Note: the PDK is modified. The flow below ran on ASAP7 with modified .lib files, in which the cells' delays, pin capacitances and power were randomly rescaled. The results are therefore not those of the original ASAP7. The other PDK files (.lef, .gds, wire RC) are unchanged.

[config.mk]
export PLATFORM = asap7
export DESIGN_NAME = sync_fifo_param_flat
export DESIGN_NICKNAME = d
export VERILOG_FILES = /design/src/rtl/sync_fifo_param_if.sv /design/src/rtl/sync_fifo_param.sv /design/src/flat_wrapper.sv
export SDC_FILE = /design/constraint.sdc
export NUM_CORES = 1
export LEC_CHECK = 0
export ABC_CLOCK_PERIOD_IN_PS = 1090
export BC_NLDM_LIB_FILES = /design/modified/asap7sc7p5t_AO_RVT_FF_nldm_211120.lib /design/modified/asap7sc7p5t_INVBUF_RVT_FF_nldm_220122.lib /design/modified/asap7sc7p5t_OA_RVT_FF_nldm_211120.lib /design/modified/asap7sc7p5t_SIMPLE_RVT_FF_nldm_211120.lib /design/modified/asap7sc7p5t_SEQ_RVT_FF_nldm_220123.lib
export BUFFER_PORTS_ARGS = -buffer_cell BUFx2_ASAP7_75t_R
export CAP_MARGIN = 40
export CORE_MARGIN = 1.2
export CORE_UTILIZATION = 50
export CORNER = BC
export CTS_BUF_LIST = BUFx4_ASAP7_75t_R
export DETAILED_ROUTE_END_ITERATION = 10
export PLACE_DENSITY = 0.71
export SKIP_CTS_REPAIR_TIMING = 1
export SLEW_MARGIN = 25
export SYNTH_ARGS = -nofsm -noshare
export SYNTH_HDL_FRONTEND = slang
export SYNTH_SLANG_ARGS = --single-unit
[constraint.sdc]
# times in ps, capacitances in fF
create_clock -name clk -period 1090 [get_ports clk]
set_input_delay 109 -clock clk [delete_from_list [all_inputs] [get_ports clk]]
set_output_delay 109 -clock clk [all_outputs]
set_load 2 [all_outputs]
[src/rtl/sync_fifo_param_if.sv]
// Write/read handshake, status and error bundle for sync_fifo_param.
// master = the FIFO user, slave = the FIFO itself.
interface sync_fifo_param_if #(
  parameter int DATA_W = 32,
  parameter int DEPTH  = 8
);
  localparam int ADDR_W = $clog2(DEPTH);

  logic              wr_en;
  logic [DATA_W-1:0] wr_data;
  logic              rd_en;
  logic [DATA_W-1:0] rd_data;
  logic              rd_valid;
  logic              full;
  logic              empty;
  logic              almost_full;
  logic              almost_empty;
  logic [ADDR_W:0]   count;
  logic              overflow;
  logic              underflow;
  logic              clr_err;

  modport master (
    output wr_en, wr_data, rd_en, clr_err,
    input  rd_data, rd_valid, full, empty, almost_full, almost_empty,
           count, overflow, underflow
  );

  modport slave (
    input  wr_en, wr_data, rd_en, clr_err,
    output rd_data, rd_valid, full, empty, almost_full, almost_empty,
           count, overflow, underflow
  );
endinterface

[src/rtl/sync_fifo_param.sv]
// Parametrised single-clock FIFO: simple dual-port RAM with registered read,
// occupancy counter, registered status flags and sticky error flags.
module sync_fifo_param #(
  parameter int DATA_W    = 32,
  parameter int DEPTH     = 8,
  parameter int ADDR_W    = $clog2(DEPTH),
  parameter int AF_THRESH = DEPTH - 2,
  parameter int AE_THRESH = 2
) (
  input  logic               clk,
  input  logic               rst,
  sync_fifo_param_if.slave   bus
);

  localparam logic [ADDR_W:0] DEPTH_CNT = (ADDR_W + 1)'(DEPTH);
  localparam logic [ADDR_W:0] AF_LVL    = (ADDR_W + 1)'(AF_THRESH);
  localparam logic [ADDR_W:0] AE_LVL    = (ADDR_W + 1)'(AE_THRESH);

  logic [DATA_W-1:0] mem [DEPTH];

  logic [ADDR_W-1:0] wr_ptr_reg, wr_ptr_next;
  logic [ADDR_W-1:0] rd_ptr_reg, rd_ptr_next;
  logic [ADDR_W:0]   count_reg, count_next;
  logic              full_reg, full_next;
  logic              empty_reg, empty_next;
  logic              almost_full_reg, almost_full_next;
  logic              almost_empty_reg, almost_empty_next;
  logic              overflow_reg, overflow_next;
  logic              underflow_reg, underflow_next;
  logic [DATA_W-1:0] rd_data_reg;
  logic              rd_valid_reg;
  logic              rd_acc, wr_acc;

  // A full FIFO may still take a write when a pop frees a slot at the same edge.
  assign rd_acc = bus.rd_en & ~empty_reg;
  assign wr_acc = bus.wr_en & (~full_reg | rd_acc);

  always_comb begin
    wr_ptr_next = wr_acc ? wr_ptr_reg + ADDR_W'(1) : wr_ptr_reg;
    rd_ptr_next = rd_acc ? rd_ptr_reg + ADDR_W'(1) : rd_ptr_reg;

    count_next = count_reg;
    case ({wr_acc, rd_acc})
      2'b10:   count_next = count_reg + (ADDR_W + 1)'(1);
      2'b01:   count_next = count_reg - (ADDR_W + 1)'(1);
      default: count_next = count_reg;
    endcase

    full_next         = (count_next == DEPTH_CNT);
    empty_next        = (count_next == '0);
    almost_full_next  = (count_next >= AF_LVL);
    almost_empty_next = (count_next <= AE_LVL);

    // A new error in the same cycle as clr_err keeps the flag set.
    overflow_next  = bus.clr_err ? 1'b0 : overflow_reg;
    underflow_next = bus.clr_err ? 1'b0 : underflow_reg;
    if (bus.wr_en & ~wr_acc)   overflow_next  = 1'b1;
    if (bus.rd_en & empty_reg) underflow_next = 1'b1;
  end

  // Storage is deliberately not reset so it maps onto block RAM.
  always_ff @(posedge clk) begin
    if (wr_acc) begin
      mem[wr_ptr_reg] <= bus.wr_data;
    end
  end

  always_ff @(posedge clk) begin
    if (rst) begin
      rd_data_reg  <= '0;
      rd_valid_reg <= 1'b0;
    end else begin
      rd_valid_reg <= rd_acc;
      if (rd_acc) begin
        rd_data_reg <= mem[rd_ptr_reg];
      end
    end
  end

  always_ff @(posedge clk) begin
    if (rst) begin
      wr_ptr_reg       <= '0;
      rd_ptr_reg       <= '0;
      count_reg        <= '0;
      full_reg         <= 1'b0;
      empty_reg        <= 1'b1;
      almost_full_reg  <= 1'b0;
      almost_empty_reg <= 1'b1;
      overflow_reg     <= 1'b0;
      underflow_reg    <= 1'b0;
    end else begin
      wr_ptr_reg       <= wr_ptr_next;
      rd_ptr_reg       <= rd_ptr_next;
      count_reg        <= count_next;
      full_reg         <= full_next;
      empty_reg        <= empty_next;
      almost_full_reg  <= almost_full_next;
      almost_empty_reg <= almost_empty_next;
      overflow_reg     <= overflow_next;
      underflow_reg    <= underflow_next;
    end
  end

  assign bus.rd_data      = rd_data_reg;
  assign bus.rd_valid     = rd_valid_reg;
  assign bus.full         = full_reg;
  assign bus.empty        = empty_reg;
  assign bus.almost_full  = almost_full_reg;
  assign bus.almost_empty = almost_empty_reg;
  assign bus.count        = count_reg;
  assign bus.overflow     = overflow_reg;
  assign bus.underflow    = underflow_reg;

endmodule
[src/flat_wrapper.sv]
// flat-port wrapper written by rule: the top's interface ports become plain ports
module sync_fifo_param_flat 
#(
  parameter int DATA_W    = 32,
  parameter int DEPTH     = 8,
  parameter int ADDR_W    = $clog2(DEPTH),
  parameter int AF_THRESH = DEPTH - 2,
  parameter int AE_THRESH = 2
)
  (clk, rst, bus_wr_en, bus_wr_data, bus_rd_en, bus_clr_err, bus_rd_data, bus_rd_valid, bus_full, bus_empty, bus_almost_full, bus_almost_empty, bus_count, bus_overflow, bus_underflow);
  sync_fifo_param_if #(.DATA_W(DATA_W), .DEPTH(DEPTH)) bus_i ();
  input  logic clk;
  input  logic rst;
  input wire logic [$bits(bus_i.wr_en)-1:0] bus_wr_en;
  input wire logic [$bits(bus_i.wr_data)-1:0] bus_wr_data;
  input wire logic [$bits(bus_i.rd_en)-1:0] bus_rd_en;
  input wire logic [$bits(bus_i.clr_err)-1:0] bus_clr_err;
  output wire logic [$bits(bus_i.rd_data)-1:0] bus_rd_data;
  output wire logic [$bits(bus_i.rd_valid)-1:0] bus_rd_valid;
  output wire logic [$bits(bus_i.full)-1:0] bus_full;
  output wire logic [$bits(bus_i.empty)-1:0] bus_empty;
  output wire logic [$bits(bus_i.almost_full)-1:0] bus_almost_full;
  output wire logic [$bits(bus_i.almost_empty)-1:0] bus_almost_empty;
  output wire logic [$bits(bus_i.count)-1:0] bus_count;
  output wire logic [$bits(bus_i.overflow)-1:0] bus_overflow;
  output wire logic [$bits(bus_i.underflow)-1:0] bus_underflow;
  assign bus_i.wr_en = bus_wr_en;
  assign bus_i.wr_data = bus_wr_data;
  assign bus_i.rd_en = bus_rd_en;
  assign bus_i.clr_err = bus_clr_err;
  assign bus_rd_data = bus_i.rd_data;
  assign bus_rd_valid = bus_i.rd_valid;
  assign bus_full = bus_i.full;
  assign bus_empty = bus_i.empty;
  assign bus_almost_full = bus_i.almost_full;
  assign bus_almost_empty = bus_i.almost_empty;
  assign bus_count = bus_i.count;
  assign bus_overflow = bus_i.overflow;
  assign bus_underflow = bus_i.underflow;
  sync_fifo_param #(.DATA_W(DATA_W), .DEPTH(DEPTH), .ADDR_W(ADDR_W), .AF_THRESH(AF_THRESH), .AE_THRESH(AE_THRESH)) u_core (.clk(clk), .rst(rst), .bus(bus_i));
endmodule
[asap7_excerpts/config.mk]
# From asap7/config.mk (excerpt)
# A value set with ?= is a default, which the design's own settings replace.
export DONT_USE_CELLS          = *x1p*_ASAP7* *xp*_ASAP7*
export DONT_USE_CELLS          += SDF* ICG*
export IO_PLACER_H             ?= M4
export IO_PLACER_V             ?= M5
export MIN_ROUTING_LAYER       ?= M2
export MIN_CLK_ROUTING_LAYER   ?= M4
export MAX_ROUTING_LAYER       ?= M7
[asap7_excerpts/tech.lef]
# From asap7/lef/asap7_tech_1x_201209.lef (excerpt)
LAYER M1
  TYPE ROUTING ;
  DIRECTION VERTICAL ;
  PITCH 0.036 ;
  WIDTH 0.018 ;
END M1
LAYER M2
  TYPE ROUTING ;
  DIRECTION HORIZONTAL ;
  WIDTH 0.018 ;
  PITCH 0.045 0.036 ;
END M2
LAYER M3
  TYPE ROUTING ;
  DIRECTION VERTICAL ;
  PITCH 0.036 ;
  WIDTH 0.018 ;
END M3
LAYER M4
  TYPE ROUTING ;
  DIRECTION HORIZONTAL ;
  PITCH 0.048 ;
  WIDTH 0.024 ;
END M4
LAYER M5
  TYPE ROUTING ;
  DIRECTION VERTICAL ;
  PITCH 0.048 ;
  WIDTH 0.024 ;
END M5
LAYER M6
  TYPE ROUTING ;
  DIRECTION HORIZONTAL ;
  PITCH 0.064 ;
  WIDTH 0.032 ;
END M6
LAYER M7
  TYPE ROUTING ;
  DIRECTION VERTICAL ;
  PITCH 0.064 ;
  WIDTH 0.032 ;
  TYPE ROUTING ;
  DIRECTION VERTICAL ;
END M7
# From asap7/lef/asap7sc7p5t_28_R_1x_220121a.lef (excerpt)
SITE asap7sc7p5t
  CLASS CORE ;
  SIZE 0.054 BY 0.270 ;
END asap7sc7p5t
[asap7_excerpts/setRC.tcl]
# From asap7/setRC.tcl (excerpt)
# Resistance in kohm and capacitance in fF, per um of wire. Final timing uses extracted values instead.
set_layer_rc -layer M2 -resistance 4.62311E-02 -capacitance 1.84542E-01
set_layer_rc -layer M3 -resistance 3.63251E-02 -capacitance 1.53955E-01
set_layer_rc -layer M4 -resistance 2.03083E-02 -capacitance 1.89434E-01
set_layer_rc -layer M5 -resistance 1.93005E-02 -capacitance 1.71593E-01
set_layer_rc -layer M6 -resistance 1.18619E-02 -capacitance 1.76146E-01
set_layer_rc -layer M7 -resistance 1.25311E-02 -capacitance 1.47030E-01
set_wire_rc -signal -resistance 3.23151E-02 -capacitance 1.73323E-01
set_wire_rc -clock -resistance 5.13971E-02 -capacitance 1.44549E-01
[asap7_excerpts/modified/cells.lib]
/* modified .lib: these are not the original PDK's values */
/* An excerpt, not the whole library; the values are the modified ones that the flow read. It holds,
   for a selection of cell families, the type with the most total area after synthesis of run 1.
   Some cells of the worst setup path after layout of run 1 are included. Delay tables are given for
   some arcs of that path, cut to the rows and columns near its slews and loads. The other tables
   are samples, cut to their first index points. All files have the units and conditions of the
   first. Everything else is left out. */
/* /design/modified/asap7sc7p5t_AO_RVT_FF_nldm_211120.lib (modified) */
library (asap7sc7p5t_AO_RVT_FF_nldm_211120) {
  delay_model : table_lookup;
  capacitive_load_unit (1,ff);
  leakage_power_unit : "1pW";
  time_unit : "1ps";
  voltage_unit : "1V";
  nom_voltage : 0.77;
  lu_table_template (delay_template_7x7_x1) {
    variable_1 : input_net_transition;
    variable_2 : total_output_net_capacitance;
  }
  cell (AO21x1_ASAP7_75t_R) {
    area : 0.08748;
    leakage_power () {
      value : 45.1083;
    }
    pin (Y) {
      direction : output;
      function : "(A1 * A2) + (B)";
    }
    pin (A1) {
      direction : input;
      capacitance : 0.638608;
      rise_capacitance : 0.638608;
      fall_capacitance : 0.629945;
    }
    pin (A2) {
      direction : input;
      capacitance : 0.653198;
      rise_capacitance : 0.653198;
      fall_capacitance : 0.653021;
    }
    pin (B) {
      direction : input;
      capacitance : 0.653497;
      rise_capacitance : 0.645623;
      fall_capacitance : 0.653497;
    }
  }
  cell (AO21x2_ASAP7_75t_R) {
    area : 0.10206;
    pin (Y) {
      direction : output;
      function : "(A1 * A2) + (B)";
      timing () {
        related_pin : "A2";
        timing_sense : positive_unate;
        timing_type : combinational;
        cell_fall (delay_template_7x7_x1) {
          index_1 ("160, 320");
          index_2 ("1.44, 2.88, 5.76");
          values ( \
            "70.0031, 74.8664, 82.4509", \
            "92.8482, 98.3051, 106.671" \
          );
        }
      }
    }
    pin (A1) {
      direction : input;
      capacitance : 0.638224;
      rise_capacitance : 0.638224;
      fall_capacitance : 0.631294;
    }
    pin (A2) {
      direction : input;
      capacitance : 0.654625;
      rise_capacitance : 0.654546;
      fall_capacitance : 0.654625;
    }
    pin (B) {
      direction : input;
      capacitance : 0.654885;
      rise_capacitance : 0.647474;
      fall_capacitance : 0.654885;
    }
  }
}
/* /design/modified/asap7sc7p5t_INVBUF_RVT_FF_nldm_220122.lib (modified) */
library (asap7sc7p5t_INVBUF_RVT_FF_nldm_211120) {
  lu_table_template (delay_template_7x7_x1) {
    variable_1 : input_net_transition;
    variable_2 : total_output_net_capacitance;
  }
  cell (BUFx2_ASAP7_75t_R) {
    area : 0.0729;
    leakage_power () {
      value : 83.4995;
    }
    pin (Y) {
      direction : output;
      function : "A";
    }
    pin (A) {
      direction : input;
      capacitance : 0.628976;
      rise_capacitance : 0.628976;
      fall_capacitance : 0.62861;
    }
  }
  cell (BUFx3_ASAP7_75t_R) {
    area : 0.08748;
    pin (Y) {
      direction : output;
      function : "A";
      timing () {
        related_pin : "A";
        timing_sense : positive_unate;
        timing_type : combinational;
        cell_fall (delay_template_7x7_x1) {
          index_1 ("5, 10, 20");
          index_2 ("23.04, 46.08, 92.16");
          values ( \
            "37.97, 60.341, 104.965", \
            "39.9999, 62.381, 106.999", \
            "43.8638, 66.2212, 110.857" \
          );
        }
      }
    }
    pin (A) {
      direction : input;
      capacitance : 0.755929;
      rise_capacitance : 0.755769;
      fall_capacitance : 0.755929;
    }
  }
  cell (INVx1_ASAP7_75t_R) {
    area : 0.04374;
    leakage_power () {
      value : 27.7238;
    }
    pin (Y) {
      direction : output;
      function : "!A";
      timing () {
        related_pin : "A";
        timing_sense : negative_unate;
        timing_type : combinational;
        cell_rise (delay_template_7x7_x1) {
          index_1 ("5, 10, 20");
          index_2 ("0.72, 1.44");
          values ( \
            "6.38359, 8.81087", \
            "8.20021, 10.8778", \
            "10.7711, 14.3277" \
          );
        }
      }
    }
    pin (A) {
      direction : input;
      capacitance : 0.615344;
      rise_capacitance : 0.61531;
      fall_capacitance : 0.615344;
    }
  }
}
/* /design/modified/asap7sc7p5t_OA_RVT_FF_nldm_211120.lib (modified) */
library (asap7sc7p5t_OA_RVT_FF_nldm_211120) {
  lu_table_template (delay_template_7x7_x1) {
    variable_1 : input_net_transition;
    variable_2 : total_output_net_capacitance;
  }
  power_lut_template (power_template_7x7_x1) {
    variable_1 : input_transition_time;
    variable_2 : total_output_net_capacitance;
  }
  cell (OA211x2_ASAP7_75t_R) {
    area : 0.11664;
    leakage_power () {
      value : 87.896;
    }
    pin (Y) {
      direction : output;
      function : "(A1 * B * C) + (A2 * B * C)";
      timing () {
        related_pin : "A1";
        timing_sense : positive_unate;
        timing_type : combinational;
        cell_rise (delay_template_7x7_x1) {
          index_1 ("5, 10, 20");
          index_2 ("1.44, 2.88");
          values ( \
            "22.4564, 25.8025", \
            "24.1033, 27.3383", \
            "27.274, 30.5876" \
          );
        }
      }
      internal_power () {
        related_pin : "C";
        when : "(!A1 * A2 * B)";
        rise_power (power_template_7x7_x1) {
          index_1 ("5, 10");
          index_2 ("1.44, 2.88, 5.76");
          values ( \
            "0.164472, 0.168772, 0.17539", \
            "0.162947, 0.167101, 0.173776" \
          );
        }
      }
    }
    pin (A1) {
      direction : input;
      capacitance : 0.541166;
      rise_capacitance : 0.536639;
      fall_capacitance : 0.541166;
    }
    pin (A2) {
      direction : input;
      capacitance : 0.570419;
      rise_capacitance : 0.570067;
      fall_capacitance : 0.570419;
    }
    pin (B) {
      direction : input;
      capacitance : 0.437017;
      rise_capacitance : 0.437017;
      fall_capacitance : 0.430291;
    }
    pin (C) {
      direction : input;
      capacitance : 0.447261;
      rise_capacitance : 0.447261;
      fall_capacitance : 0.439142;
    }
  }
}
/* /design/modified/asap7sc7p5t_SIMPLE_RVT_FF_nldm_211120.lib (modified) */
library (asap7sc7p5t_SIMPLE_RVT_FF_nldm_250407) {
  lu_table_template (delay_template_7x7) {
    variable_1 : input_net_transition;
    variable_2 : total_output_net_capacitance;
  }
  power_lut_template (power_template_7x7) {
    variable_1 : input_transition_time;
    variable_2 : total_output_net_capacitance;
  }
  cell (AND3x2_ASAP7_75t_R) {
    area : 0.10206;
    pin (Y) {
      direction : output;
      function : "(A * B * C)";
      timing () {
        related_pin : "C";
        timing_sense : positive_unate;
        timing_type : combinational;
        cell_fall (delay_template_7x7) {
          index_1 ("40, 80, 160");
          index_2 ("1.44, 2.88");
          values ( \
            "35.5388, 39.0594", \
            "45.6116, 49.4185", \
            "59.5017, 63.6834" \
          );
        }
      }
    }
    pin (A) {
      direction : input;
      capacitance : 0.856905;
      rise_capacitance : 0.855777;
      fall_capacitance : 0.856905;
    }
    pin (B) {
      direction : input;
      capacitance : 0.802159;
      rise_capacitance : 0.802159;
      fall_capacitance : 0.787769;
    }
    pin (C) {
      direction : input;
      capacitance : 0.845629;
      rise_capacitance : 0.845629;
      fall_capacitance : 0.830116;
    }
  }
  cell (AND4x1_ASAP7_75t_R) {
    area : 0.10206;
    cell_leakage_power : 35.9009;
    leakage_power () {
      value : 35.9009;
    }
    pin (Y) {
      direction : output;
      function : "(A * B * C * D)";
    }
    pin (A) {
      direction : input;
      capacitance : 0.861443;
      rise_capacitance : 0.859868;
      fall_capacitance : 0.861443;
    }
    pin (B) {
      direction : input;
      capacitance : 0.804155;
      rise_capacitance : 0.804155;
      fall_capacitance : 0.790344;
    }
    pin (C) {
      direction : input;
      capacitance : 0.801865;
      rise_capacitance : 0.801865;
      fall_capacitance : 0.786828;
    }
    pin (D) {
      direction : input;
      capacitance : 0.825373;
      rise_capacitance : 0.825373;
      fall_capacitance : 0.809381;
    }
  }
  cell (FAx1_ASAP7_75t_R) {
    area : 0.20412;
    cell_leakage_power : 107.618;
    leakage_power () {
      value : 107.618;
    }
    pin (CON) {
      direction : output;
      function : "(!A * !B) + (!A * !CI) + (!B * !CI)";
      timing () {
        related_pin : "A";
        timing_sense : negative_unate;
        timing_type : combinational;
        cell_rise (delay_template_7x7) {
          index_1 ("5, 10, 20");
          index_2 ("0.72, 1.44, 2.88");
          values ( \
            "27.109, 34.4042, 48.8342", \
            "29.7228, 37.0425, 51.5154", \
            "34.5042, 41.8235, 56.3328" \
          );
        }
      }
    }
    pin (SN) {
      direction : output;
      function : "(A * B * !CI) + (A * !B * CI) + (!A * B * CI) + (!A * !B * !CI)";
    }
    pin (A) {
      direction : input;
      capacitance : 2.12501;
      rise_capacitance : 2.12501;
      fall_capacitance : 2.12306;
    }
    pin (B) {
      direction : input;
      capacitance : 2.33166;
      rise_capacitance : 2.32826;
      fall_capacitance : 2.33166;
    }
    pin (CI) {
      direction : input;
      capacitance : 1.71734;
      rise_capacitance : 1.715;
      fall_capacitance : 1.71734;
    }
  }
  cell (NAND2x1_ASAP7_75t_R) {
    area : 0.08748;
    cell_leakage_power : 61.3392;
    leakage_power () {
      value : 61.3392;
    }
    pin (Y) {
      direction : output;
      function : "(!A) + (!B)";
      timing () {
        related_pin : "A";
        timing_sense : negative_unate;
        timing_type : combinational;
        cell_rise (delay_template_7x7) {
          index_1 ("5, 10");
          index_2 ("0.72, 1.44, 2.88");
          values ( \
            "11.3222, 14.2455, 19.928", \
            "13.7152, 16.656, 22.3771" \
          );
        }
      }
    }
    pin (A) {
      direction : input;
      capacitance : 1.17609;
      rise_capacitance : 1.17609;
      fall_capacitance : 1.13939;
    }
    pin (B) {
      direction : input;
      capacitance : 1.1778;
      rise_capacitance : 1.17604;
      fall_capacitance : 1.1778;
    }
  }
  cell (NOR2x1_ASAP7_75t_R) {
    area : 0.08748;
    cell_leakage_power : 33.4872;
    leakage_power () {
      value : 33.4872;
    }
    pin (Y) {
      direction : output;
      function : "(!A * !B)";
      timing () {
        related_pin : "A";
        timing_sense : negative_unate;
        timing_type : combinational;
        cell_rise (delay_template_7x7) {
          index_1 ("5, 10, 20");
          index_2 ("0.72, 1.44, 2.88");
          values ( \
            "8.16867, 10.443, 14.8912", \
            "9.63594, 11.9828, 16.4533", \
            "11.5263, 14.3244, 19.2918" \
          );
        }
      }
      internal_power () {
        related_pin : "B";
        rise_power (power_template_7x7) {
          index_1 ("5, 10");
          index_2 ("0.72, 1.44");
          values ( \
            "0.49536, 0.506808", \
            "0.482633, 0.492126" \
          );
        }
      }
    }
    pin (A) {
      direction : input;
      capacitance : 1.29643;
      rise_capacitance : 1.25277;
      fall_capacitance : 1.29643;
    }
    pin (B) {
      direction : input;
      capacitance : 1.31399;
      rise_capacitance : 1.31399;
      fall_capacitance : 1.31165;
    }
  }
  cell (OR4x1_ASAP7_75t_R) {
    area : 0.10206;
    cell_leakage_power : 33.4621;
    leakage_power () {
      value : 33.4621;
    }
    pin (Y) {
      direction : output;
      function : "(A) + (B) + (C) + (D)";
      timing () {
        related_pin : "A";
        timing_sense : positive_unate;
        timing_type : combinational;
        cell_rise (delay_template_7x7) {
          index_1 ("5, 10");
          index_2 ("0.72, 1.44");
          values ( \
            "14.7009, 17.7362", \
            "16.8014, 19.8404" \
          );
        }
      }
    }
    pin (A) {
      direction : input;
      capacitance : 0.617514;
      rise_capacitance : 0.617514;
      fall_capacitance : 0.616057;
    }
    pin (B) {
      direction : input;
      capacitance : 0.576826;
      rise_capacitance : 0.566015;
      fall_capacitance : 0.576826;
    }
    pin (C) {
      direction : input;
      capacitance : 0.575594;
      rise_capacitance : 0.563686;
      fall_capacitance : 0.575594;
    }
    pin (D) {
      direction : input;
      capacitance : 0.592616;
      rise_capacitance : 0.57967;
      fall_capacitance : 0.592616;
    }
  }
  cell (XNOR2x2_ASAP7_75t_R) {
    area : 0.16038;
    cell_leakage_power : 86.4444;
    leakage_power () {
      value : 86.4444;
    }
    pin (Y) {
      direction : output;
      function : "(A * B) + (!A * !B)";
      timing () {
        related_pin : "A";
        timing_sense : non_unate;
        timing_type : combinational;
        cell_rise (delay_template_7x7) {
          index_1 ("5, 10, 20");
          index_2 ("1.44, 2.88, 5.76");
          values ( \
            "38.9824, 43.2451, 50.8982", \
            "41.1545, 45.4274, 53.0728", \
            "44.9563, 49.2237, 56.8888" \
          );
        }
      }
    }
    pin (A) {
      direction : input;
      capacitance : 1.14717;
      rise_capacitance : 1.14038;
      fall_capacitance : 1.14717;
    }
    pin (B) {
      direction : input;
      capacitance : 1.0752;
      rise_capacitance : 1.0752;
      fall_capacitance : 0.97331;
    }
  }
}
/* /design/modified/asap7sc7p5t_SEQ_RVT_FF_nldm_220123.lib (modified) */
library (asap7sc7p5t_SEQ_RVT_FF_nldm_220123) {
  lu_table_template (delay_template_7x7) {
    variable_1 : input_net_transition;
    variable_2 : total_output_net_capacitance;
  }
  power_lut_template (passive_power_template_7x1) {
    variable_1 : input_transition_time;
  }
  cell (DFFHQNx1_ASAP7_75t_R) {
    area : 0.2916;
    leakage_power () {
      value : 111.517;
    }
    pin (QN) {
      direction : output;
      function : "IQN";
      timing () {
        related_pin : "CLK";
        timing_sense : non_unate;
        timing_type : rising_edge;
        cell_fall (delay_template_7x7) {
          index_1 ("10, 20");
          index_2 ("2.88, 5.76, 11.52");
          values ( \
            "73.6924, 88.8413, 114.086", \
            "78.3264, 93.4802, 118.777" \
          );
        }
      }
    }
    pin (CLK) {
      direction : input;
      capacitance : 0.490689;
      rise_capacitance : 0.486402;
      fall_capacitance : 0.490689;
      internal_power () {
        when : "(!D * !QN)";
        fall_power (passive_power_template_7x1) {
          index_1 ("5, 10");
          values ( \
            "0.445262, 0.441668" \
          );
        }
      }
    }
    pin (D) {
      direction : input;
      capacitance : 0.584069;
      rise_capacitance : 0.584069;
      fall_capacitance : 0.582101;
    }
    ff (IQN,IQNN) {
      clocked_on : "CLK";
      next_state : "!D";
    }
  }
}
(results with the modified .lib)
* Cells and area after synthesis of run 1, for the excerpt's cell types
Cells by type:
- DFFHQNx1 | number 305, area of all instances 88.938 um2
- NOR2x1 | number 228, area of all instances 19.945 um2
- OA211x2 | number 131, area of all instances 15.280 um2
- NAND2x1 | number 163, area of all instances 14.259 um2
- AO21x1 | number 144, area of all instances 12.597 um2
- AO21x2 | number 85, area of all instances 8.675 um2
- INVx1 | number 185, area of all instances 8.092 um2
- BUFx2 | number 86, area of all instances 6.269 um2
- AND4x1 | number 34, area of all instances 3.470 um2
- OR4x1 | number 34, area of all instances 3.470 um2
- BUFx3 | number 17, area of all instances 1.487 um2
- XNOR2x2 | number 2, area of all instances 0.321 um2
- FAx1 | number 1, area of all instances 0.204 um2
- types not in the excerpt (18) | number 121, area of all instances 15.178 um2
- total | number 1536, area of all instances 198.186 um2

* Slew, load and delay along the final worst setup path of run 1
Extracted parasitics: loads include the wires, and delays are computed at the effective capacitance, not at the whole load.
Launch: kind register to register, clock arrival at the launching flip-flop 93.7 ps
Arc by arc:
- DFFHQNx1 | pins CLK to QN, transitions rise to fall, wire delay to the input 0.0 ps, input slew 16.6 ps, fanout 5, load capacitance 5.61 fF, arc delay 90.5 ps
- AO21x2 | pins A1 to Y, transitions fall to fall, wire delay to the input 1.1 ps, input slew 66.3 ps, fanout 6, load capacitance 7.50 fF, arc delay 68.4 ps
- AND3x2 | pins C to Y, transitions fall to fall, wire delay to the input 0.5 ps, input slew 41.1 ps, fanout 1, load capacitance 0.79 fF, arc delay 34.2 ps
- BUFx3 | pins A to Y, transitions fall to fall, wire delay to the input 0.1 ps, input slew 9.7 ps, fanout 37, load capacitance 44.57 fF, arc delay 54.3 ps
- AND3x4 | pins C to Y, transitions fall to fall, wire delay to the input 5.9 ps, input slew 108.2 ps, fanout 64, load capacitance 75.76 fF, arc delay 119.8 ps
- AO21x2 | pins A2 to Y, transitions fall to fall, wire delay to the input 56.2 ps, input slew 241.3 ps, fanout 1, load capacitance 0.67 fF, arc delay 78.9 ps
At the end point: arrival 603.6 ps, required time 1175.6 ps, slack 572.0 ps

(results with the modified .lib)
==> results.md, run 1 <==
- H-tree depth: 2
- Global route overflow: 0
- Largest net degree at the start of global routing: 106
- DP HPWL: 2.23 mm
- Finished Core Util: 53.7%
- Synth Instances: 1536
- Max-slew violations: 0
- Ys Warns: 1
- Switching pwr: 414 uW
- Synth-to-Final Area Change: 5.89%
- Slew headroom: 9.31%
- Comb power frac: 33.9%
- Top cell type's share of synthesized area: 44.9%
- Yosys cell types: 31
- RePlAce Congestion: 0.536
- Status: finished, final reports clean
- Core Rows: 73
- Tmin final: 518 ps
- Die area: 498 um^2
- ANT nets after route: 0
- Layout cell share with drive strength beyond 1: 27.5%
- Clock network fraction of total power: 22.0%
- Reg clk slew, reported paths: 17 ps
- CTS sink cnt: 305
- Largest register FFs: 256
- Initial Utilization: 50.7%
- CP top delay family: simple AND/OR/NAND/NOR gates
- Top_reg_cell synth: DFFHQNx1
- Worst min path class: in2reg
- Vias in the first global route: 11700
- Chip Width: 22.3 um
- CORE AREA: 391 um^2
- P_leak: 0.101 uW
- CP Buf/Inv Count: 1
- Register bit total from synthesis: 305
- Sw Ratio: 40.4%
- Starting DRT DRC Count: 240
- Crit. End Element: flip-flop
- I/O Pins: 80
- Via count: 12900
- Total Routing Usage GR: 8.95%
- Max-Cap Viols: 0
- DR WL/cell: 2.13 um
- Worst path cell trace: AO21x2 -> AND3x2 -> BUFx3 -> AND3x4 -> AO21x2
- Synthesized Nets: 1574
- M4 wire len: 307 um
- Leading area contributor after synthesis: DFFHQNx1
- Maximum clock path buffer count: 3
- Pwr dens: 4880 nW/um^2
- Via-to-Cell Ratio: 7.34
- Period utilization: 47.5%
- Post-Syn Area: 198 um^2
- Drt total wl: 3.73 mm
- # fillers: 2017
- Slowest-stage cell, CP: AND3x4
- Final Hold Fails: 0
- Async SR Flop Fraction: 0%
- Die height: 22.3 um
- Setup violators final: 0
- Max Clock Freq: 1.93 GHz
- Worst Tran Pin Value: 290 ps
- Cell-internal power: 610 uW
- Seq/Total Area, Yosys: 44.9%
- CP Class: reg2reg
- Nets@finish: 1610
- Reg power frac: 44.1%
- Setup TNS: 0 ps
- Buffers on Ports: 79
- Pre-Repair DR Iteration Count: 4
- Max stage delay on crit path: 120 ps
- Max FO, Critical Path: 64
- Critical path arrival: 604 ps
- First-pass GRT wire length: 5.97 mm
- WL M2: 1.52 mm
- Critical path required time: 1176 ps
- Setup crit start kind: flip-flop
- Mean Syn Cell Area: 0.129 um^2
- Fin Clk Skew: 7.25 ps
- Ant. Diodes: 0
- RSZ-0062 raised after global routing: no
- Routed wl M3: 1.78 mm
- Most frequent cell on the critical path: AO21x2
- TritonCTS Buffers: 48
- Top cells by area, synth: DFFHQNx1 45%, NOR2x1 10%, OA211x2 7.7%, NAND2x1 7.2%, AO21x1 6.4%
- Root Driver: BUFx4
- CTS tree: built
- DR DRC count: 0
- Maximum VDD drop: 1.42 mV
- Worst-Skew Late Latency: 94 ps
## layer usage
layer	vias to the layer above	share of wire, %	global-route usage [%]
M1	5175	-	-
M2	6976	41	21.1
M3	601	48	17.9
M4	113	8.2	2.19
M5	0	3.3	2.33
M6	0	0	0
M7	-	0	0
## logic make-up after synthesis
group | after synthesis | synth area share [%]
buffers and inverters | 301 | 9.48
xor gates and xnor gates | 3 | 0.243
AOI/OAI and AO/OA | 434 | 22.9
adders and majority gates | 1 | 0.103
DFF | 305 | 44.9
and+or+nand+nor | 492 | 22.4
## metrics by stage
stage	instances	area (um^2)	hold slack, ps	total power [uW]	setup slack [ps]
final	1752	210	33.8	1020	572
after global routing	1752	210	26.9	1070	593
after CTS	1749	209	29.2	1030	615
after detailed placement	1665	202	72.1	806	574
after global placement	1656	200	72.7	799	575
after floorplan	1536	198	71.0	754	640
## power groups by stage
stage          sequential, uW  clock (uW)  combinational (uW)
2_1_floorplan             449           0                 304
6_report                  452         226                 347
3_3_place_gp              461           0                 339
5_1_grt                   458         243                 366
4_1_cts                   452         228                 346
3_5_place_dp              461           0                 344
## synth_stat cells (2+ instances only)
cell      count
AO21x2       85
BUFx12f       9
OAI21x1       4
AND2x2       11
OR2x2         2
OR4x1        34
NAND3x1       2
INVx1       185
BUFx3        17
OA21x2       33
NAND2x1     163
AND3x1        7
AND4x1       34
BUFx6f        4
NOR2x1      228
AND5x1        5
OR3x1         4
DFFHQNx1    305
XNOR2x2       2
AO21x1      144
BUFx2        86
OA211x2     131
AO22x1       33
## path summary, 6_finish.rpt
path	from	endpoint	slack [ps]	depth (start not counted)
setup reg to reg	u_core.bus.empty	u_core.mem[3][21]	572	5
hold reg to reg	u_core.mem[0][7]	u_core.mem[0][7]	74	2
hold / removal	bus_wr_data[7]	u_core.mem[6][7]	34	2
setup / recovery	u_core.bus.empty	u_core.mem[3][21]	572	5
## cells in the final DEF (no fill, tap or decap), types with 2 or more instances in the layout
master,instances
DFFHQNx1,304
NOR2x1,228
INVx1,206
NAND2x1,163
AO21x1,144
OA211x2,131
AO21x2,85
BUFx2,79
BUFx4,50
AND4x1,34
OR4x1,34
OA21x2,33
AO22x1,33
AND2x2,11
INVx2,10
BUFx3,9
BUFx16f,8
OAI21x1,4
BUFx6f,4
AND5x2,3
AND3x4,3
AND3x1,3
OR3x1,3
XNOR2x2,2
AND5x1,2
OR2x2,2
INVx3,2
BUFx12f,2
## area by class of cell
class	count	area [um^2]	area share, %
multi-input cells	930	91.5	43.6
flip-flops and latches	305	89.0	42.4
repair buffers	102	10.2	4.87
inverters	185	8.09	3.86
clock buffers	50	5.10	2.43
well taps	146	4.26	2.03
clock inverters	34	1.74	0.827
(Power assumes the default switching activity.)
==> run 2, diff against run 1 <==
--- a/config.mk
+++ b/config.mk
@@ -5,7 +5,7 @@
 export SDC_FILE = /design/constraint.sdc
 export NUM_CORES = 1
 export LEC_CHECK = 0
-export ABC_CLOCK_PERIOD_IN_PS = 1090
+export ABC_CLOCK_PERIOD_IN_PS = 480
 export BC_NLDM_LIB_FILES = /design/modified/asap7sc7p5t_AO_RVT_FF_nldm_211120.lib /design/modified/asap7sc7p5t_INVBUF_RVT_FF_nldm_220122.lib /design/modified/asap7sc7p5t_OA_RVT_FF_nldm_211120.lib /design/modified/asap7sc7p5t_SIMPLE_RVT_FF_nldm_211120.lib /design/modified/asap7sc7p5t_SEQ_RVT_FF_nldm_220123.lib
 export BUFFER_PORTS_ARGS = -buffer_cell BUFx2_ASAP7_75t_R
 export CAP_MARGIN = 40
==> constraint.sdc (replaced) <==
# times in ps, capacitances in fF
create_clock -name clk -period 480 [get_ports clk]
set_input_delay 48 -clock clk [delete_from_list [all_inputs] [get_ports clk]]
set_output_delay 48 -clock clk [all_outputs]
set_load 2 [all_outputs]
(results with the modified .lib)
==> results.md, run 2 (same netlist as run 1, synthesis figures left out) <==
- Max-slew violations: 0 (unchanged)
- H-tree depth: 2 (unchanged)
- Setup slack after layout: 39.3 ps (-533 ps)
- Vias in the first global route: 11700 (-0.12%)
- Status: finished, final reports clean
- Post-place setup slack: 38.8 ps (-535 ps)
- Layout cell share with drive strength beyond 1: 31.3% (+3.8 points)
- Total Routing Usage GR: 9.00% (+0.045 points)
- RSZ-0062 raised after global routing: no
- Max Clock Freq: 2.27 GHz (+18%)
- Worst-case reg-to-reg path depth: 8 (+3)
- Tmin final: 441 ps (-77.3 ps)
- Maximum VDD drop: 3.47 mV (+140%)
- Worst Min Path Start: bus_wr_data[31]
- Max-Cap Viols: 0 (unchanged)
- Slew headroom: 26.4% (+17 points)
- Setup violators final: 0 (unchanged)
- # fillers: 2089 (+3.6%)
- TritonCTS Buffers: 47 (-2.1%)
- Period utilization: 91.8% (+44 points)
- Largest net degree at the start of global routing: 104 (-1.9%)
- Fin Clk Skew: 6.18 ps (-1.07 ps)
- Worst min path class: in2reg
- Ant. Diodes: 0 (unchanged)
- Commonest non-fill, non-tap cells in the layout: 304 x DFFHQNx1, 228 x NOR2x1, 207 x INVx1
- Core Rows: 73 (unchanged)
- Pre-Repair DR Iteration Count: 4 (unchanged)
- DR WL/cell: 2.14 um (+0.57%)
- Maximum clock path buffer count: 3 (unchanged)
- Crit. End Element: flip-flop
- CORE AREA: 391 um^2 (unchanged)
- Post-route non-filler standard cell count: 1843 (+5.2%)
- P_leak: 0.103 uW (+2.2%)
- Die height: 22.3 um (unchanged)
- CTS tree: built
- Synth-to-Final Area Change: 8.66%
- Setup crit start kind: flip-flop
- Worst setup startpoint: u_core.bus.empty
- I/O Pins: 80 (unchanged)
- Reg2Reg Setup Slack: 39 ps (-533 ps)
- Via count: 13400 (+4.0%)
- CTS sink cnt: 305 (unchanged)
- Dpl cells: 1676 (+0.66%)
- R2r startpoint: u_core.bus.empty
- Starting DRT DRC Count: 361 (+50%)
- DR DRC count: 0 (unchanged)
- Hold Path Stages: 4 (+2)
- Critical path arrival: 519 ps (-84 ps)
- CP Class: reg2reg
- Most common cell after layout, fill and taps aside: DFFHQNx1
- First-pass GRT wire length: 5.96 mm (-0.20%)
- Buffers on Ports: 79 (unchanged)
- Via-to-Cell Ratio: 7.26 (-1.1%)
- Nets@finish: 1709 (+6.1%)
- Setup TNS: 0 ps (unchanged)
- Max FO, Critical Path: 9 (-86%)
- FF-to-FF End: u_core.bus.empty
- Pwr dens: 10800 nW/um^2 (+120%)
- Worst Tran Pin Value: 236 ps (-54.7 ps)
- Chip Width: 22.3 um (unchanged)
- Largest register FFs: 256 (unchanged)
- Final Hold Fails: 0 (unchanged)
- RePlAce Congestion: 0.536 (about the same)
- WHS Endpoint: u_core.mem[7][31]
- Initial Utilization: 50.7% (unchanged)
- Global route overflow: 0 (unchanged)
- Root Driver: BUFx4
- Drt total wl: 3.95 mm (+5.8%)
- Die area: 498 um^2 (unchanged)
- ANT nets after route: 0 (unchanged)
- Reg clk slew, reported paths: 18 ps (about the same)
- Worst-Skew Late Latency: 95 ps (about the same)
- DP HPWL: 2.28 mm (+2.3%)
- Critical path required time: 559 ps (-617 ps)
## run 2: layer usage
metal  up-vias  wire [um]  track usage, %
M5           2        114            2.71
M3         556       1900            17.9
M2        7337       1660            21.3
M1        5365          -               -
M6           0          0               0
M7           -          0               0
M4         122        273            1.94
## run 2: cell type report
| class | instances | area (um^2) | share of cell area (%) |
|---|---|---|---|
| clock buffers | 49 | 5.00 | 2.32 |
| well taps | 146 | 4.26 | 1.98 |
| clock inverters | 26 | 1.20 | 0.555 |
| repair buffers | 202 | 16.3 | 7.59 |
| inverters | 185 | 8.09 | 3.76 |
| flip-flops and latches | 305 | 89.0 | 41.3 |
| multi-input cells | 930 | 91.5 | 42.5 |
## run 2: critical path: stages (launching register included)
cell and delay, ps:
DFFHQNx1 75, AND2x4 38, AND2x2 39, FAx1 100
AND3x1 38, AO21x1 21, AO22x1 43, OR2x2 33
AND4x1 35
## run 2: worst max path at each step
stage,to,depth (start not counted)
3_3_place_gp,u_core.bus.empty,9
4_1_cts,u_core.bus.empty,8
6_report,u_core.bus.empty,8
2_1_floorplan,u_core.bus.empty,8
5_1_grt,u_core.bus.empty,8
3_5_place_dp,u_core.bus.empty,9
## run 2: per-stage QoR
stage          utilization [%]  power [uW]  instance area [um^2]  hold slack, ps
2_1_floorplan                -        1710                   198            48.4
3_3_place_gp              51.7        1820                   202            72.8
3_5_place_dp              51.8        1830                   202            72.4
4_1_cts                   53.4        2310                   209           -30.6
5_1_grt                   55.1        2420                   215          -0.141
6_report                  55.1        2320                   215            5.68
## run 2: power by group
group	internal, uW	total, uW	switching [uW]
Sequential	822	1020	194
Clock	165	491	325
Combinational	398	813	415
Total	1390	2320	934
==> run 3, diff against run 2 <==
--- a/config.mk
+++ b/config.mk
@@ -5,7 +5,7 @@
 export SDC_FILE = /design/constraint.sdc
 export NUM_CORES = 1
 export LEC_CHECK = 0
-export ABC_CLOCK_PERIOD_IN_PS = 480
+export ABC_CLOCK_PERIOD_IN_PS = 538
 export BC_NLDM_LIB_FILES = /design/modified/asap7sc7p5t_AO_RVT_FF_nldm_211120.lib /design/modified/asap7sc7p5t_INVBUF_RVT_FF_nldm_220122.lib /design/modified/asap7sc7p5t_OA_RVT_FF_nldm_211120.lib /design/modified/asap7sc7p5t_SIMPLE_RVT_FF_nldm_211120.lib /design/modified/asap7sc7p5t_SEQ_RVT_FF_nldm_220123.lib
 export BUFFER_PORTS_ARGS = -buffer_cell BUFx2_ASAP7_75t_R
 export CAP_MARGIN = 40
==> constraint.sdc (replaced) <==
# times in ps, capacitances in fF
create_clock -name clk -period 538 [get_ports clk]
set_input_delay 53.8 -clock clk [delete_from_list [all_inputs] [get_ports clk]]
set_output_delay 53.8 -clock clk [all_outputs]
set_load 2 [all_outputs]
(results with the modified .lib)
==> results.md, run 3 (same netlist as run 1, synthesis figures left out) <==
- Setup crit start kind: flip-flop
- R2r startpoint: u_core.bus.empty
- Setup violators final: 0 (unchanged)
- Max FO, Critical Path: 9 (unchanged)
- Fin Clk Skew: 6.36 ps (+0.178 ps)
- Cell area after layout: 215 um^2 (-0.30%)
- Drt total wl: 3.88 mm (-1.6%)
- Reg clk slew, reported paths: 18 ps (about the same)
- First-pass GRT wire length: 5.88 mm (-1.4%)
- Via-to-Cell Ratio: 7.21 (-0.71%)
- Reg power frac: 44.0% (+0.2 points)
- Worst Min Path Start: bus_wr_data[11]
- Ant. Diodes: 0 (unchanged)
- Worst Tran Pin Value: 223 ps (-12.9 ps)
- Chip Width: 22.3 um (unchanged)
- CTS tree: built
- Core Rows: 73 (unchanged)
- TritonCTS Buffers: 47 (unchanged)
- Sw Ratio: 40.6% (+0.38 points)
- DR WL/cell: 2.11 um (-1.6%)
- WHS Endpoint: u_core.mem[0][11]
- Clock network fraction of total power: 21.5% (+0.3 points)
- # fillers: 2106 (+0.81%)
- Worst-case reg-to-reg path depth: 8 (unchanged)
- Maximum VDD drop: 3.26 mV (-6.1%)
- Commonest non-fill, non-tap cells in the layout: 304 x DFFHQNx1, 228 x NOR2x1, 205 x INVx1
- Die area: 498 um^2 (unchanged)
- Comb power frac: 34.5% (-0.5 points)
- Post-route non-filler standard cell count: 1842 (-0.054%)
- Total Routing Usage GR: 8.88% (-0.11 points)
- Critical path arrival: 545 ps (+25 ps)
- Critical path required time: 619 ps (+61 ps)
- RePlAce Congestion: 0.536 (about the same)
- Worst min path class: in2reg
- Period utilization: 86.1% (-5.7 points)
- Post-place instance area: 202 um^2 (-0.43%)
- Max-slew violations: 0 (unchanged)
- Synth-to-Final Area Change: 8.34%
- H-tree depth: 2 (unchanged)
- RSZ-0062 raised after global routing: no
- P_leak: 0.102 uW (-1.0%)
- Pre-Repair DR Iteration Count: 4 (unchanged)
- Initial Utilization: 50.7% (unchanged)
- Die height: 22.3 um (unchanged)
- Vias in the first global route: 11700 (-0.32%)
- Hold Path Stages: 3 (-1)
- Final Hold Fails: 0 (unchanged)
- FF-to-FF End: u_core.bus.empty
- M4 wire len: 306 um (+12%)
- Dpl cells: 1670 (-0.36%)
- Largest register FFs: 256 (unchanged)
- Post-place setup slack: 70.8 ps (+32.0 ps)
- Area of the multi-input gates: 91.5 um^2 (unchanged)
- DR DRC count: 0 (unchanged)
- Switching pwr: 842 uW (-9.9%)
- ANT nets after route: 0 (unchanged)
- Root Driver: BUFx4
- Reg2Reg Setup Slack: 75 ps (+35 ps)
- Maximum clock path buffer count: 3 (unchanged)
- Storage element area: 89.0 um^2 (unchanged)
- Max-Cap Viols: 0 (unchanged)
- Tmin final: 463 ps (+22.5 ps)
- Crit. End Element: flip-flop
- Status: finished, final reports clean
- I/O Pins: 80 (unchanged)
- Cell-internal power: 1230 uW (-11%)
- Largest net degree at the start of global routing: 68 (-35%)
- CP Class: reg2reg
- Highest layer used for signal routing: M5
- Global route overflow: 0 (unchanged)
- Most common cell after layout, fill and taps aside: DFFHQNx1
- Buffers on Ports: 79 (unchanged)
- Nets@finish: 1703 (-0.35%)
- Worst-Skew Late Latency: 96 ps (about the same)
- CORE AREA: 391 um^2 (unchanged)
- Via count: 13300 (-0.76%)
- Layout cell share with drive strength beyond 1: 31.4% (+0.077 points)
- CTS sink cnt: 305 (unchanged)
- WL M2: 1.59 mm (-4.0%)
- Max Clock Freq: 2.16 GHz (-4.9%)
- Routed wl M3: 1.88 mm (-1.2%)
- Slew headroom: 30.4% (+4.0 points)
- Starting DRT DRC Count: 223 (-38%)
- Pwr dens: 9650 nW/um^2 (-10%)
- DP HPWL: 2.30 mm (+0.64%)
- Setup slack after layout: 74.8 ps (+35.5 ps)
- Setup TNS: 0 ps (unchanged)
## run 3: layout make-up
cell class,count,area share (%)
clock buffers,47,2.23
well taps,146,1.98
repair buffers,196,7.20
inverters,185,3.77
clock inverters,33,0.761
multi-input cells,930,42.6
flip-flops and latches,305,41.4
## run 3: power groups by stage
| stage | Clock [uW] | Combinational [uW] | Sequential (uW) |
|---|---|---|---|
| 4_1_cts | 448 | 702 | 912 |
| 3_5_place_dp | 0 | 697 | 930 |
| 3_3_place_gp | 0 | 692 | 928 |
| 6_report | 445 | 715 | 911 |
| 2_1_floorplan | 0 | 616 | 910 |
| 5_1_grt | 477 | 754 | 923 |
## run 3: layer usage
layer	up-vias	track usage [%]
M7	-	0
M2	7242	20.5
M4	111	2.31
M5	0	2.35
M1	5358	-
M3	569	18.1
M6	0	0
## run 3: worst max-delay path by stage
stage,endpoint,cells past startpoint,start,slack [ps]
2_1_floorplan,u_core.bus.empty,8,u_core.bus.empty,101
5_1_grt,u_core.bus.empty,8,u_core.bus.empty,60
4_1_cts,u_core.bus.empty,8,u_core.bus.empty,79
3_5_place_dp,u_core.bus.empty,8,u_core.bus.empty,71
6_report,u_core.bus.empty,8,u_core.bus.empty,75
3_3_place_gp,u_core.bus.empty,8,u_core.bus.empty,82
## run 3: critical path, stage by stage (launching register included)
cell      delay [ps]
DFFHQNx1          92
AND2x4            42
AND2x2            39
FAx1             105
AND3x1            38
AO21x1            21
AO22x1            43
OR2x2             32
AND4x1            34
## run 3: metrics by stage
| step | total power (uW) | util (%) | hold WS [ps] |
|---|---|---|---|
| 6_report | 2070 | 55.0 | 5.67 |
| 5_1_grt | 2150 | 55.0 | -0.0468 |
| 4_1_cts | 2060 | 53.2 | -26.3 |
| 3_5_place_dp | 1630 | 51.6 | 73.6 |
| 3_3_place_gp | 1620 | 51.6 | 73.0 |
| 2_1_floorplan | 1530 | - | 54.2 |
